<file path="config.mk">
export PLATFORM = asap7
export DESIGN_NAME = ifetch_unit
export DESIGN_NICKNAME = d
export VERILOG_FILES = /design/src/rtl/riscv_pkg.sv /design/src/rtl/fetch_fifo.sv /design/src/rtl/ifetch_unit.sv
export SDC_FILE = /design/constraint.sdc
export NUM_CORES = 1
export LEC_CHECK = 0
export ABC_AREA = 1
export BUFFER_PORTS_ARGS = -buffer_cell BUFx2_ASAP7_75t_R
export CELL_PAD_IN_SITES_DETAIL_PLACEMENT = 0
export CELL_PAD_IN_SITES_GLOBAL_PLACEMENT = 1
export CORE_ASPECT_RATIO = 1.2
export CORE_UTILIZATION = 38
export CORNER = TC
export DETAILED_ROUTE_END_ITERATION = 10
export PLACE_DENSITY_LB_ADDON = 0.2
export SLEW_MARGIN = 25
export SYNTH_ARGS = -nofsm -noshare
export SYNTH_HDL_FRONTEND = slang
export SYNTH_SLANG_ARGS = --single-unit
</file>
<file path="constraint.sdc">
# times in ps, capacitances in fF
create_clock -name clk -period 230 [get_ports clk]
set_input_delay 11.5 -clock clk [delete_from_list [all_inputs] [get_ports clk]]
set_output_delay 11.5 -clock clk [all_outputs]
set_load 5 [all_outputs]
</file>
<file path="src/rtl/riscv_pkg.sv">
// rtl/riscv_pkg.sv - shared fetch types and constants
// Purpose: XLEN constant, fetch FSM state encoding and the buffered fetch entry.
// Ports: none (package).
package riscv_pkg;

  localparam int XLEN = 32;

  typedef enum logic [1:0] {
    IDLE  = 2'd0,
    WAIT  = 2'd1,
    DRAIN = 2'd2
  } fetch_state_e;

  typedef struct packed {
    logic [XLEN-1:0] pc;
    logic [XLEN-1:0] instr;
  } fetch_entry_t;

endpackage

</file>
<file path="src/rtl/fetch_fifo.sv">
// rtl/fetch_fifo.sv - DEPTH-entry FIFO of fetched {pc, instr} pairs
// Purpose: holds fetched instructions between memory response and decode.
// Ports:
//   clk, rst  - clock, synchronous active-high reset
//   clear     - drop all entries (flush); takes priority over push/pop
//   push/wdata- write one entry at the tail
//   pop       - remove the head entry
//   head      - current head entry (undefined when empty)
//   empty     - no entries held
//   count     - number of entries held (0..DEPTH)
module fetch_fifo
  import riscv_pkg::*;
#(
  parameter int DEPTH = 2
) (
  input  logic                   clk,
  input  logic                   rst,
  input  logic                   clear,
  input  logic                   push,
  input  fetch_entry_t           wdata,
  input  logic                   pop,
  output fetch_entry_t           head,
  output logic                   empty,
  output logic [$clog2(DEPTH):0] count
);

  localparam int AW = $clog2(DEPTH);

  fetch_entry_t    mem [DEPTH];
  logic [AW-1:0]   rd_ptr;
  logic [AW-1:0]   wr_ptr;

  // DEPTH is a power of two, so the pointers wrap by plain overflow.
  always_ff @(posedge clk) begin
    if (rst || clear) begin
      rd_ptr <= '0;
      wr_ptr <= '0;
      count  <= '0;
    end else begin
      if (push) wr_ptr <= wr_ptr + 1'b1;
      if (pop)  rd_ptr <= rd_ptr + 1'b1;
      count <= count + {{AW{1'b0}}, push} - {{AW{1'b0}}, pop};
    end
  end

  always_ff @(posedge clk) begin
    if (push && !clear) mem[wr_ptr] <= wdata;
  end

  assign head  = mem[rd_ptr];
  assign empty = (count == '0);

endmodule

</file>
<file path="src/rtl/ifetch_unit.sv">
// rtl/ifetch_unit.sv - instruction fetch FSM with decode-side buffer
// Purpose: issues one outstanding instruction-memory read at a time, buffers
// responses and hands them to decode; supports redirect flush and flags
// misaligned fetch addresses.
// Ports:
//   clk, rst                       - clock, synchronous active-high reset
//   pc_in / pc_hold                - fetch address in; hold request to PC register
//   flush                          - discard buffered and in-flight fetches
//   imem_req/imem_addr/imem_gnt    - memory request handshake
//   imem_rvalid/imem_rdata         - memory read response
//   id_valid/id_ready/id_instr/id_pc - decode-side handshake and payload
//   misalign_err                   - sticky misaligned-address flag
module ifetch_unit #(
  parameter int XLEN  = riscv_pkg::XLEN,
  parameter int DEPTH = 2
) (
  input  logic            clk,
  input  logic            rst,
  input  logic [XLEN-1:0] pc_in,
  output logic            pc_hold,
  input  logic            flush,
  output logic            imem_req,
  output logic [XLEN-1:0] imem_addr,
  input  logic            imem_gnt,
  input  logic            imem_rvalid,
  input  logic [XLEN-1:0] imem_rdata,
  output logic            id_valid,
  input  logic            id_ready,
  output logic [XLEN-1:0] id_instr,
  output logic [XLEN-1:0] id_pc,
  output logic            misalign_err
);

  import riscv_pkg::*;

  localparam int CW = $clog2(DEPTH) + 1;

  fetch_state_e    state;
  fetch_state_e    state_next;
  logic [XLEN-1:0] inflight_pc;
  logic            misalign_set;
  logic            push;
  logic            pop;
  logic            fifo_empty;
  logic [CW-1:0]   occupancy;
  fetch_entry_t    wr_entry;
  fetch_entry_t    head_entry;
  logic            aligned;
  logic            has_room;

  assign aligned  = (pc_in[1:0] == 2'b00);
  // A request only issues from IDLE, where nothing is in flight, so checking
  // room here reserves the slot the response will land in.
  assign has_room = (occupancy < CW'(DEPTH));

  always_ff @(posedge clk) begin
    if (rst) state <= IDLE;
    else     state <= state_next;
  end

  always_comb begin
    state_next = state;
    case (state)
      IDLE:    if (imem_req && imem_gnt) state_next = WAIT;
      WAIT: begin
        if (imem_rvalid)  state_next = IDLE;
        else if (flush)   state_next = DRAIN;
      end
      // A flush while draining changes nothing: one response is still owed.
      DRAIN:   if (imem_rvalid) state_next = IDLE;
      default: state_next = IDLE;
    endcase
  end

  always_comb begin
    imem_req     = 1'b0;
    push         = 1'b0;
    misalign_set = 1'b0;
    case (state)
      IDLE: begin
        imem_req     = !rst && !flush && !misalign_err && aligned && has_room;
        misalign_set = !flush && !aligned;
      end
      WAIT:    push = imem_rvalid && !flush;
      default: ;
    endcase
    pc_hold   = !(imem_req && imem_gnt);
    imem_addr = imem_req ? pc_in : '0;
  end

  always_ff @(posedge clk) begin
    if (rst) begin
      inflight_pc  <= '0;
      misalign_err <= 1'b0;
    end else begin
      if (imem_req && imem_gnt) inflight_pc <= pc_in;
      if (misalign_set)         misalign_err <= 1'b1;
    end
  end

  assign wr_entry = '{pc: inflight_pc, instr: imem_rdata};
  assign pop      = id_valid && id_ready && !flush;

  fetch_fifo #(
    .DEPTH (DEPTH)
  ) u_fifo (
    .clk   (clk),
    .rst   (rst),
    .clear (flush),
    .push  (push),
    .wdata (wr_entry),
    .pop   (pop),
    .head  (head_entry),
    .empty (fifo_empty),
    .count (occupancy)
  );

  assign id_valid = !fifo_empty;
  assign id_instr = id_valid ? head_entry.instr : '0;
  assign id_pc    = id_valid ? head_entry.pc    : '0;

endmodule
</file>
; After elaboration in Yosys (flattened, before gate mapping)
; Memory sizes are Yosys's and may differ from the RTL's. A register that Yosys moved wholly into a read port is not among the register bits.
; Cells that the tools add are included.
[word_totals]
reg_bits = 39
out_inout_bits = 100
memories = 1
in_bits = 70
word_cells = 53
mem_bits_rw = 128
[memory_table]
columns = name, depth, width, rd, rd_ports_with_merged_regs, write_ports, line
row1 = u_fifo.mem, 2, 64, 1, 1, 1, fetch_fifo.sv:29  ; fetch_entry_t mem [DEPTH];
[op_classes]
magnitude_cmp = 1
muxes = 15
n_reduce_logical = 21
addsub = 4
n_eq_ne = 5
[ops]
columns = op, count
row1 = $mux W32, 3
row2 = $logic_and A1 B1 Y1, 10
row3 = $mux W2, 4
row4 = $mux W1, 7
row5 = $logic_not A1 Y1, 6
row6 = $logic_not A2 Y1, 3
row7 = $pmux W2 S3, 1
row8 = $ne A2 B2 Y1 const B, 2
row9 = $ne A3 B3 Y1 const B, 1
row10 = $reduce_and A3 Y1, 1
row11 = $add A1 B1 Y1 const B, 2
row12 = $add A2 B1 Y2, 1
row13 = $eq A2 B1 Y1 const B, 1
row14 = $eq A2 B2 Y1 const B, 1
row15 = $lt A2 B2 Y1 const B, 1
row16 = $sub A2 B1 Y2, 1
row17 = $logic_or A1 B1 Y1, 1

; Longest topological paths before layout
; Gate-level depths: netlist of the first run.
[logic_depth]
depth_word = 9
depth_mapped = 9
mapped_depth_nobuf = 7

; Hierarchy
; From an unflattened synthesis of the first run, not the netlist that was laid out.
[unflattened]
hier_cells = 1027
hier_area_um2 = 125.680
[modules_own_cells]
columns = module, n_inst, cells_each, area_each_um2, seq_area_each_um2
row1 = fetch_fifo, 1, 711, 88.355, 38.783
row2 = ifetch_unit, 1, 316, 37.325, 10.206

; Worst setup path after synthesis of the first run
; OpenSTA, ideal clock, no wires.
[synth_path]
path_type = reg-to-reg
startpoint = reg state[1]
endpoint = mem u_fifo.mem[0][34] (netlist bit)
arrival_time_ps = 220.5
setup_ps = 17.5
setup_slack_ps = -8.0
t_required_ps = 212.5
n_path_buf = 2
stages_incl_launch_ff = 9
period_less_slack_ps = 238.0
path_cell_list = DFFHQNx1 > INVx2 > NOR2x2 > NAND2x2 > INVx3 > NAND2x2 > BUFx5 > BUFx4f > OA21x2
[synth_between]
elab_chain_len = 5
[synth_rtl]
columns = item, line
row1 = start: declaration, ifetch_unit.sv:38  ; fetch_state_e state;
row2 = start signal: assignment, ifetch_unit.sv:58  ; else state <= state_next;
row3 = $eq A2 B1 Y1, ifetch_unit.sv:79  ; case (state)
row4 = $mux W1, ifetch_unit.sv:79
row5 = $logic_and A1 B1 Y1, fetch_fifo.sv:47  ; if (push && !clear) mem[wr_ptr] <= wdata;
row6 = $mux W1, fetch_fifo.sv:47
row7 = $mux W1 (not written as such), fetch_fifo.sv:47
row8 = end: declaration, fetch_fifo.sv:29
; Every way passes these cells.

; Final worst setup path of the first run
[layout_path]
startpoint = reg state[1]
endpoint = out imem_addr[9]
[layout_between]
elab_chain_len = 3
[layout_rtl]
columns = item, line
row1 = $logic_not A2 Y1, ifetch_unit.sv:79
row2 = $mux W1, ifetch_unit.sv:79
row3 = $mux W32, ifetch_unit.sv:88  ; imem_addr = imem_req ? pc_in : '0;
row4 = end: declaration, ifetch_unit.sv:23  ; output logic [XLEN-1:0] imem_addr,
; Every way passes these cells.

==> results.tsv, run 1 <==
metric	value	unit
status	complete, but fails checks	
failing checks	negative setup slack	
fmax	3100	MHz
Detailed Route Iter0 Violations	142	
vias per cell	6.01	
largest stage delay on the critical path	55	ps
final setup vio count	263	
slowest CP cell	DFFHQNx1	
Worst EP required	219	ps
Core ar.	298	sq um
Cell variety after synth	29	
root buffer cell	BUFx4	
GRT overflow	0	
Crit path top cell by count	BUFx6f	
Worst R2R Setup Slack	-45	ps
drt pass-1 iters	3	
Total Routing Usage GR	9.88	%
Final WS setup	-92.4	ps
Gate Count Post-Synth	889	
Post-Place Worst Slack	-26.8	ps
chip height	21.0	um
Worst Path Arrival	311	ps
IR drop worst, VDD	4.52	mV
gpl congestion	0.524	
pin count of the biggest net entering global routing	40	
Leakage Power	257	nW
Storage cell area	49.0	sq um
Max clock buf depth	2	
count of final max-slew check failures	0	
fin crit period	322	ps
most common cell after layout, fill and taps aside	BUFx2	
fill count	1499	
Multi-input gate area	65.0	sq um
clk sinks	168	
post-synthesis cell area	114	sq um
Layout Skew	5.38	ps
Syn Area/Cell	0.128	sq um
Final #Nets	1473	
IO Count	170	
CP Max Fanout	8	
die width	17.8	um
#FFs+latches synth	168	
synth-to-layout area growth	65.7	%
post-synthesis sequential area ratio	42.9	%
slew margin rel.	51.8	%
Worst-path clk slew	18	ps
diode count	0	
total CTS buffers	17	
Initial Util	38.3	%
CP Cell Sequence	BUFx3 > NAND2x2 > INVx2 > AND4x2 > BUFx6f > AND2x4 > BUFx6f	
first-pass GRT wire length	4660	um
Post-Route WL	3070	um
CP top delay family	simple AND/OR/NAND/NOR gates	
CTS tree	built	
pwr dens	11200	mW/mm^2
share of cells above drive strength 1	67.5	%
vias in the first global route	9151	
# port buffers	167	
worst min-delay path category	primary input to register	
critical path class	register to primary output	
via count	9346	
worst slew pin tran	154	ps
Rows	70	
remaining routing DRC violations	0	
Buf+Inv Stages, Crit Path	4	
clock latency on the worst-skew pair	86	ps
crit end category	primary output	
WL/cell	1.97	um
Final Hold Viols	0	
RSZ-0062 raised after global routing	true	
Detail Placement HPWL	1500	um
yosys warns	1	
hold slack	1.47	ps
post-route ant nets	0	
H-tree depth	4	
period utilisation layout	140	%
most frequent cells in the layout	329 x BUFx2, 167 x DFFHQNx1, 148 x BUFx6f	
die area	374	sq um
Critical Path Source Type	register	
MaxCap Viol Count	0	
-- cell families after synthesis --
family                 after synthesis  synth area share [%]
and+or+nand+nor                    314                  24.7
DFF                                168                  42.9
AOI/OAI and AO/OA                  234                  21.8
buffers and inverters              172                  10.6
other                                1                0.0383
-- registers in the layout, indices dropped and copies added (netlist names), named ones only --
register / flops
u_fifo.rd_ptr: 1
state: 2
inflight_pc: 32
u_fifo.mem: 128
u_fifo.wr_ptr: 1
misalign_err: 1
u_fifo.count: 2
-- metal layers --
metal  vias to the layer above  track usage [%]  wire length (um)
M1                        3849                -                 -
M2                        5030             21.1              1180
M3                         369             21.5              1600
M4                          98             2.80               193
M5                           0             2.42                86
M6                           0                0                 0
M7                           -                0                 0
-- worst register-to-register path, stage delays in order (launching register included) --
cell,delay [ps]
DFFHQNx1,117
NAND2x2,58
BUFx3,37
BUFx3,18
NAND2x1,9
OA21x2,23
-- path summary, 6_finish.rpt --
path | startpoint | to | cells after the start
setup reg to reg | u_fifo.wr_ptr$_SDFFE_PP0P_ | u_fifo.mem[0][41]$_DFFE_PP_ | 5
setup / recovery | state[1]$_SDFFE_PP0P_ | imem_addr[9] | 7
hold reg to reg | u_fifo.mem[1][35]$_DFFE_PP_ | u_fifo.mem[1][35]$_DFFE_PP_ | 2
hold / removal | rst | inflight_pc[10]$_SDFFE_PP0P_ | 4
-- synth_stat cells --
cell / number / share of area [%]
NAND2x1: 226 / 17
DFFHQNx1: 168 / 43
INVx1: 104 / 4.0
OA21x2: 100 / 8.9
OA211x2: 64 / 6.5
NOR2x1: 38 / 2.9
AOI21x1: 34 / 3.5
AO21x1: 33 / 2.5
AND2x2: 31 / 2.4
BUFx2: 29 / 1.9
BUFx4f: 10 / 1.0
BUFx6f: 10 / 1.3
BUFx12f: 7 / 1.6
BUFx3: 7 / 0.54
AND3x1: 6 / 0.46
INVx2: 3 / 0.15
NAND2x2: 3 / 0.38
OAI21x1: 3 / 0.31
AND4x1: 2 / 0.18
NOR2x2: 2 / 0.26
AND3x2: 1 / 0.089
BUFx5: 1 / 0.10
INVx3: 1 / 0.064
NAND3x2: 1 / 0.26
NOR3x1: 1 / 0.14
OR2x6: 1 / 0.15
OR3x1: 1 / 0.077
OR4x1: 1 / 0.089
TIELOx1: 1 / 0.038
-- metrics by stage --
step / cell area (sq um) / power, W / std cells / util [%] / setup TNS, ps
finish: 189 / 0.00213 / 1555 / 63.5 / -12331
global route: 189 / 0.00217 / 1555 / 63.5 / -14774
CTS: 184 / 0.00212 / 1541 / 61.7 / -11861
detailed placement: 129 / 0.00117 / 1173 / 43.2 / -1929
global placement: 129 / 0.00117 / 1173 / 43.2 / -1651
floorplan: 115 / 0.00112 / 890 / - / -173
-- report_power, final --
part	leakage [nW]	switching, W	total [W]	internal (W)
clock network	9.11	0.000338	0.000865	0.000527
logic	211	0.0000962	0.000276	0.000180
registers	36.6	0.0000505	0.000986	0.000936
-- what timing repair did --
action,in CTS,in global routing
hold buffers,251,6
setup buffers,29,5
endpoints found under the hold margin,104,5
setup endpoints to repair,231,261
cloned,57,7
pin swaps,81,80
gates resized for setup,565,93
-- cell type report --
class	count	area share, %
multi-input combinational	554	34.4
timing repair buffer	552	31.7
tie	2	0.0462
sequential	168	25.9
clock buffer	25	2.98
clock inverter	6	0.262
inverter	108	2.55
tap	140	2.16
No activity file was read; power rests on OpenSTA's default activity.
==> inputs of run 2 (changes only) <==
BUFFER_PORTS_ARGS = -buffer_cell BUFx4_ASAP7_75t_R   (was -buffer_cell BUFx2_ASAP7_75t_R)
==> run 2 against run 1 <==
Net effect: the run still ends with negative setup slack unresolved; total power shrank 2.6%; final area shrank 4.2%; utilization shrank 2.6 points; largest power group unchanged; first-iteration DRC count grew 2.1%; clock power shrank 4.4%.
==> results.tsv, run 2 (synthesis gave the netlist of run 1 again) <==
metric	value	unit
die area	374	sq um
wl on M2	1150	um
slew margin rel.	66.2	%
IR drop worst, VDD	5.13	mV
root buffer cell	BUFx4	
vias in the first global route	8604	
crit end category	primary output	
CP Max Fanout	21	
synth-to-layout area growth	58.7	%
MaxCap Viol Count	0	
H-tree depth	4	
# port buffers	167	
worst r2r src	state[1]$_SDFFE_PP0P_	
Rows	70	
diode count	0	
Worst EP required	219	ps
max reg flops	128	
first-pass GRT wire length	4220	um
post-route ant nets	0	
final setup vio count	230	
remaining routing DRC violations	0	
Critical Path Source Type	register	
final core occ	60.8	%
pin count of the biggest net entering global routing	46	
Worst-path clk slew	17	ps
RSZ-0062 raised after global routing	true	
count of final max-slew check failures	0	
Finished Cell Area	181	sq um
fmax	3200	MHz
fill count	1570	
Final WS setup	-82.5	ps
Hold Crit Start	rst	
Detail Placement HPWL	1530	um
most frequent cells in the layout	205 x BUFx2, 167 x DFFHQNx1, 136 x BUFx6f	
clock latency on the worst-skew pair	86	ps
failing checks	negative setup slack	
Largest Register	u_fifo.mem	
Final #Nets	1400	
CTS tree	built	
total CTS buffers	17	
Total Routing Usage GR	8.83	%
Max clock buf depth	2	
WL/cell	1.90	um
Initial Util	38.3	%
M3 WL	1410	um
fin crit period	312	ps
Layout Skew	5.01	ps
Detailed Route Iter0 Violations	145	
DP Area	133	sq um
chip height	21.0	um
share of cells above drive strength 1	62.9	%
drt pass-1 iters	4	
pwr dens	11400	mW/mm^2
GRT overflow	0	
Regs by FF count	u_fifo.mem: 128 flops, inflight_pc: 32 flops	
Post-Route WL	2810	um
Worst Path Arrival	301	ps
worst slew pin tran	108	ps
Leakage Power	244	nW
vias per cell	6.04	
via count	8953	
Final Hold Viols	0	
die width	17.8	um
period utilisation layout	136	%
clk sinks	168	
worst min-delay path category	primary input to register	
most common cell after layout, fill and taps aside	BUFx2	
critical path class	register to primary output	
status	complete, but fails checks	
gpl congestion	0.513	
Core ar.	298	sq um
M4 routed WL	159	um
IO Count	170	
==> run 2: cell count changes in the layout (fill, tap and decap cells not counted), sizes merged <==
cell,delta
INV,-2
OR2,-3
NAND2,-1
BUF,-67
CKINVDC,+1
==> run 2: per-stage QoR <==
step                      hold slack [ps]  total power, W  setup TNS [ps]  setup WS [ps]  cells
after floorplan                      20.3         0.00112            -173          -3.52    890
after global placement               47.3         0.00118           -1053          -11.6   1172
after detailed placement             47.5         0.00118           -1263          -13.5   1172
after CTS                           0.867         0.00207          -10316          -83.0   1458
after global routing                 1.87         0.00212          -14023          -95.9   1483
final                                5.61         0.00207          -11327          -82.5   1483
==> run 2: routing by layer <==
layer  share of wire, %  global-route usage (%)  up-vias
M4                  5.7                    2.72      102
M6                    0                       0        0
M2                   41                    19.2     4843
M1                    -                       -     3700
M3                   50                    18.4      308
M5                  3.1                    2.45        0
M7                    0                       0        -
==> run 2: repair_timing <==
action	4_1_cts	5_1_grt
resized for setup	327	168
pin swaps	18	18
setup endpoints to repair	236	260
gates cloned	26	17
hold endpoints to repair	104	0
setup buffers	27	16
hold buffers	201	0
==> run 2: final cells by class <==
| cell class | instances | area, sq um | share of cell area [%] |
|---|---|---|---|
| tie | 2 | 0.0875 | 0.0483 |
| multi-input combinational | 550 | 61.5 | 33.9 |
| clock inverter | 5 | 0.700 | 0.386 |
| inverter | 108 | 4.83 | 2.66 |
| tap | 140 | 4.08 | 2.25 |
| sequential | 168 | 49.0 | 27.0 |
| timing repair buffer | 483 | 55.8 | 30.8 |
| clock buffer | 27 | 5.35 | 2.95 |
==> run 2: power breakdown <==
group | internal, W | total, W | switching [W]
registers | 0.000936 | 0.000983 | 0.0000471
logic | 0.000175 | 0.000261 | 0.0000867
clock network | 0.000492 | 0.000827 | 0.000335
==> run 2: path summary, 6_finish.rpt <==
| kind | to | slack, ps | cells after the start |
|---|---|---|---|
| setup / recovery | id_instr[23] | -82 | 5 |
| hold / removal | inflight_pc[8]$_SDFFE_PP0P_ | 6 | 5 |
| setup reg to reg | u_fifo.mem[1][59]$_DFFE_PP_ | -47 | 11 |
| hold reg to reg | u_fifo.mem[1][35]$_DFFE_PP_ | 64 | 2 |
==> run 2: critical path, stage by stage (launching register included) <==
cell and delay (ps):
DFFHQNx3 86, BUFx6f 31, BUFx16f 24, NAND2x1 13, OA211x2 28, BUFx4 29
==> inputs of run 3 (changes only) <==
CORE_ASPECT_RATIO = not set   (was 1.2)
CTS_BUF_LIST = BUFx4_ASAP7_75t_R   (was not set)
PLACE_DENSITY = 0.75   (was not set)
PLACE_DENSITY_LB_ADDON = not set   (was 0.2)
==> run 3 against run 2 <==
Net effect: the run still ends with negative setup slack unresolved; critical path type unchanged; sequential share of layout area rose by 0.26 points; via count rose by 0.26%; hold slack improved by 2.4 ps.
==> results.tsv, run 3 (synthesis gave the netlist of run 1 again) <==
metric	value	unit
fin crit period	311	ps
failing checks	negative setup slack	
first-pass GRT wire length	4300	um
worst slew pin tran	110	ps
critical path class	register to primary output	
drt pass-1 iters	2	
Initial Util	38.8	%
count of final max-slew check failures	0	
M4 routed WL	196	um
most frequent cells in the layout	202 x BUFx2, 167 x DFFHQNx1, 132 x BUFx6f	
diode count	0	
placed cell count	1159	
Final WS setup	-81.2	ps
Worst-path clk slew	31	ps
share of cells above drive strength 1	63.8	%
die area	374	sq um
most common cell after layout, fill and taps aside	BUFx2	
chip height	19.3	um
root buffer cell	BUFx4	
Post-Route WL	2810	um
total CTS buffers	17	
Final Hold Viols	0	
Layout Skew	6.16	ps
slowest CP cell	DFFHQNx1	
CP top delay family	simple AND/OR/NAND/NOR gates	
Worst Path Arrival	300	ps
Largest Register	u_fifo.mem	
# port buffers	167	
via count	8976	
wl on M2	1150	um
vias in the first global route	8722	
pwr dens	9910	mW/mm^2
clk sinks	168	
worst min-delay path category	primary input to register	
MaxCap Viol Count	0	
Buf+Inv Stages, Crit Path	3	
Worst EP required	219	ps
max reg flops	128	
H-tree depth	4	
final core occ	61.1	%
crit end category	primary output	
vias per cell	6.14	
Crit path top cell by count	BUFx6f	
IR drop worst, VDD	4.18	mV
RSZ-0062 raised after global routing	true	
final setup vio count	250	
IO Count	170	
status	complete, but fails checks	
fill count	1448	
CP Max Fanout	7	
GRT overflow	0	
Final #Nets	1393	
CP Cell Sequence	NAND2x1 > INVx1 > AND4x2 > BUFx6f > AND2x2 > BUFx6f	
clock latency on the worst-skew pair	78	ps
period utilisation layout	135	%
Leakage Power	239	nW
largest stage delay on the critical path	66	ps
fmax	3210	MHz
Critical Path Source Type	register	
post-route ant nets	0	
die width	19.3	um
CTS tree	built	
Total Routing Usage GR	9.06	%
synth-to-layout area growth	57.2	%
Detail Placement HPWL	1500	um
Rows	63	
pin count of the biggest net entering global routing	35	
slew margin rel.	65.5	%
gpl congestion	0.530	
Regs by FF count	u_fifo.mem: 128 flops, inflight_pc: 32 flops	
setup TNS	-10550	ps
remaining routing DRC violations	0	
M3 WL	1370	um
final std cells w/o fill	1462	
Core ar.	294	sq um
Detailed Route Iter0 Violations	100	
Max clock buf depth	2	
WL/cell	1.92	um
-- run 3: cell types whose count changed in the layout (fill, tap and decap cells not counted), sizes merged --
| cell | delta |
|---|---|
| BUF | -16 |
| OR2 | +3 |
| CKINVDC | +3 |
| NAND2 | -2 |
| INV | +5 |
-- run 3: timing repair --
| action | 4_1_cts | 5_1_grt |
|---|---|---|
| pin swaps | 18 | 40 |
| hold buffers | 201 | 0 |
| cloned | 31 | 10 |
| setup buffers | 16 | 17 |
| endpoints found under the hold margin | 104 | 0 |
| setup endpoints to repair | 248 | 249 |
| resized for setup | 368 | 130 |
-- run 3: area by class of cell --
class | count | area [sq um] | area share (%)
multi-input cells | 551 | 62.9 | 35.0
inverters | 108 | 4.81 | 2.68
flip-flops and latches | 168 | 49.0 | 27.3
tie cells | 2 | 0.0875 | 0.0487
clock buffers | 19 | 1.94 | 1.08
repair buffers | 475 | 54.9 | 30.5
clock inverters | 13 | 2.26 | 1.26
well taps | 126 | 3.67 | 2.05
-- run 3: final timing paths --
kind / startpoint / endpoint / slack, ps / depth (start not counted)
min reg2reg: u_fifo.mem[1][36]$_DFFE_PP_ / u_fifo.mem[1][36]$_DFFE_PP_ / 63 / 2
min: rst / state[0]$_SDFFE_PP0P_ / 8 / 4
max: u_fifo.count[1]$_SDFF_PP0_ / imem_addr[29] / -81 / 6
max reg2reg: state[1]$_SDFFE_PP0P_ / u_fifo.mem[0][28]$_DFFE_PP_ / -44 / 10
-- run 3: worst min-delay path: stages --
cell and delay, ps:
BUFx2 13, BUFx4 22, BUFx3 41, AOI21x1 16
-- run 3: stage by stage --
stage	hold slack (ps)	power, W	area [sq um]	worst slack [ps]
final	7.97	0.00178	180	-81.2
after global routing	3.44	0.00183	180	-96.8
after CTS	4.31	0.00177	171	-83.3
after detailed placement	47.4	0.00118	133	-14.1
after global placement	47.0	0.00118	133	-14.1
after floorplan	20.3	0.00112	115	-3.52
-- run 3: where the power goes --
part	total (W)	switching (W)	internal [W]
logic	0.000264	0.0000886	0.000175
clock network	0.000541	0.000355	0.000186
registers	0.000974	0.0000470	0.000927
-- run 3: per-layer routing --
layer / vias to the layer above / GRT usage [%] / part of all wire, %
M7: - / 0 / 0
M5: 0 / 2.44 / 3.3
M2: 4829 / 20.6 / 41
M6: 0 / 0 / 0
M3: 361 / 18.4 / 49
M4: 99 / 2.69 / 7.0
M1: 3687 / - / -
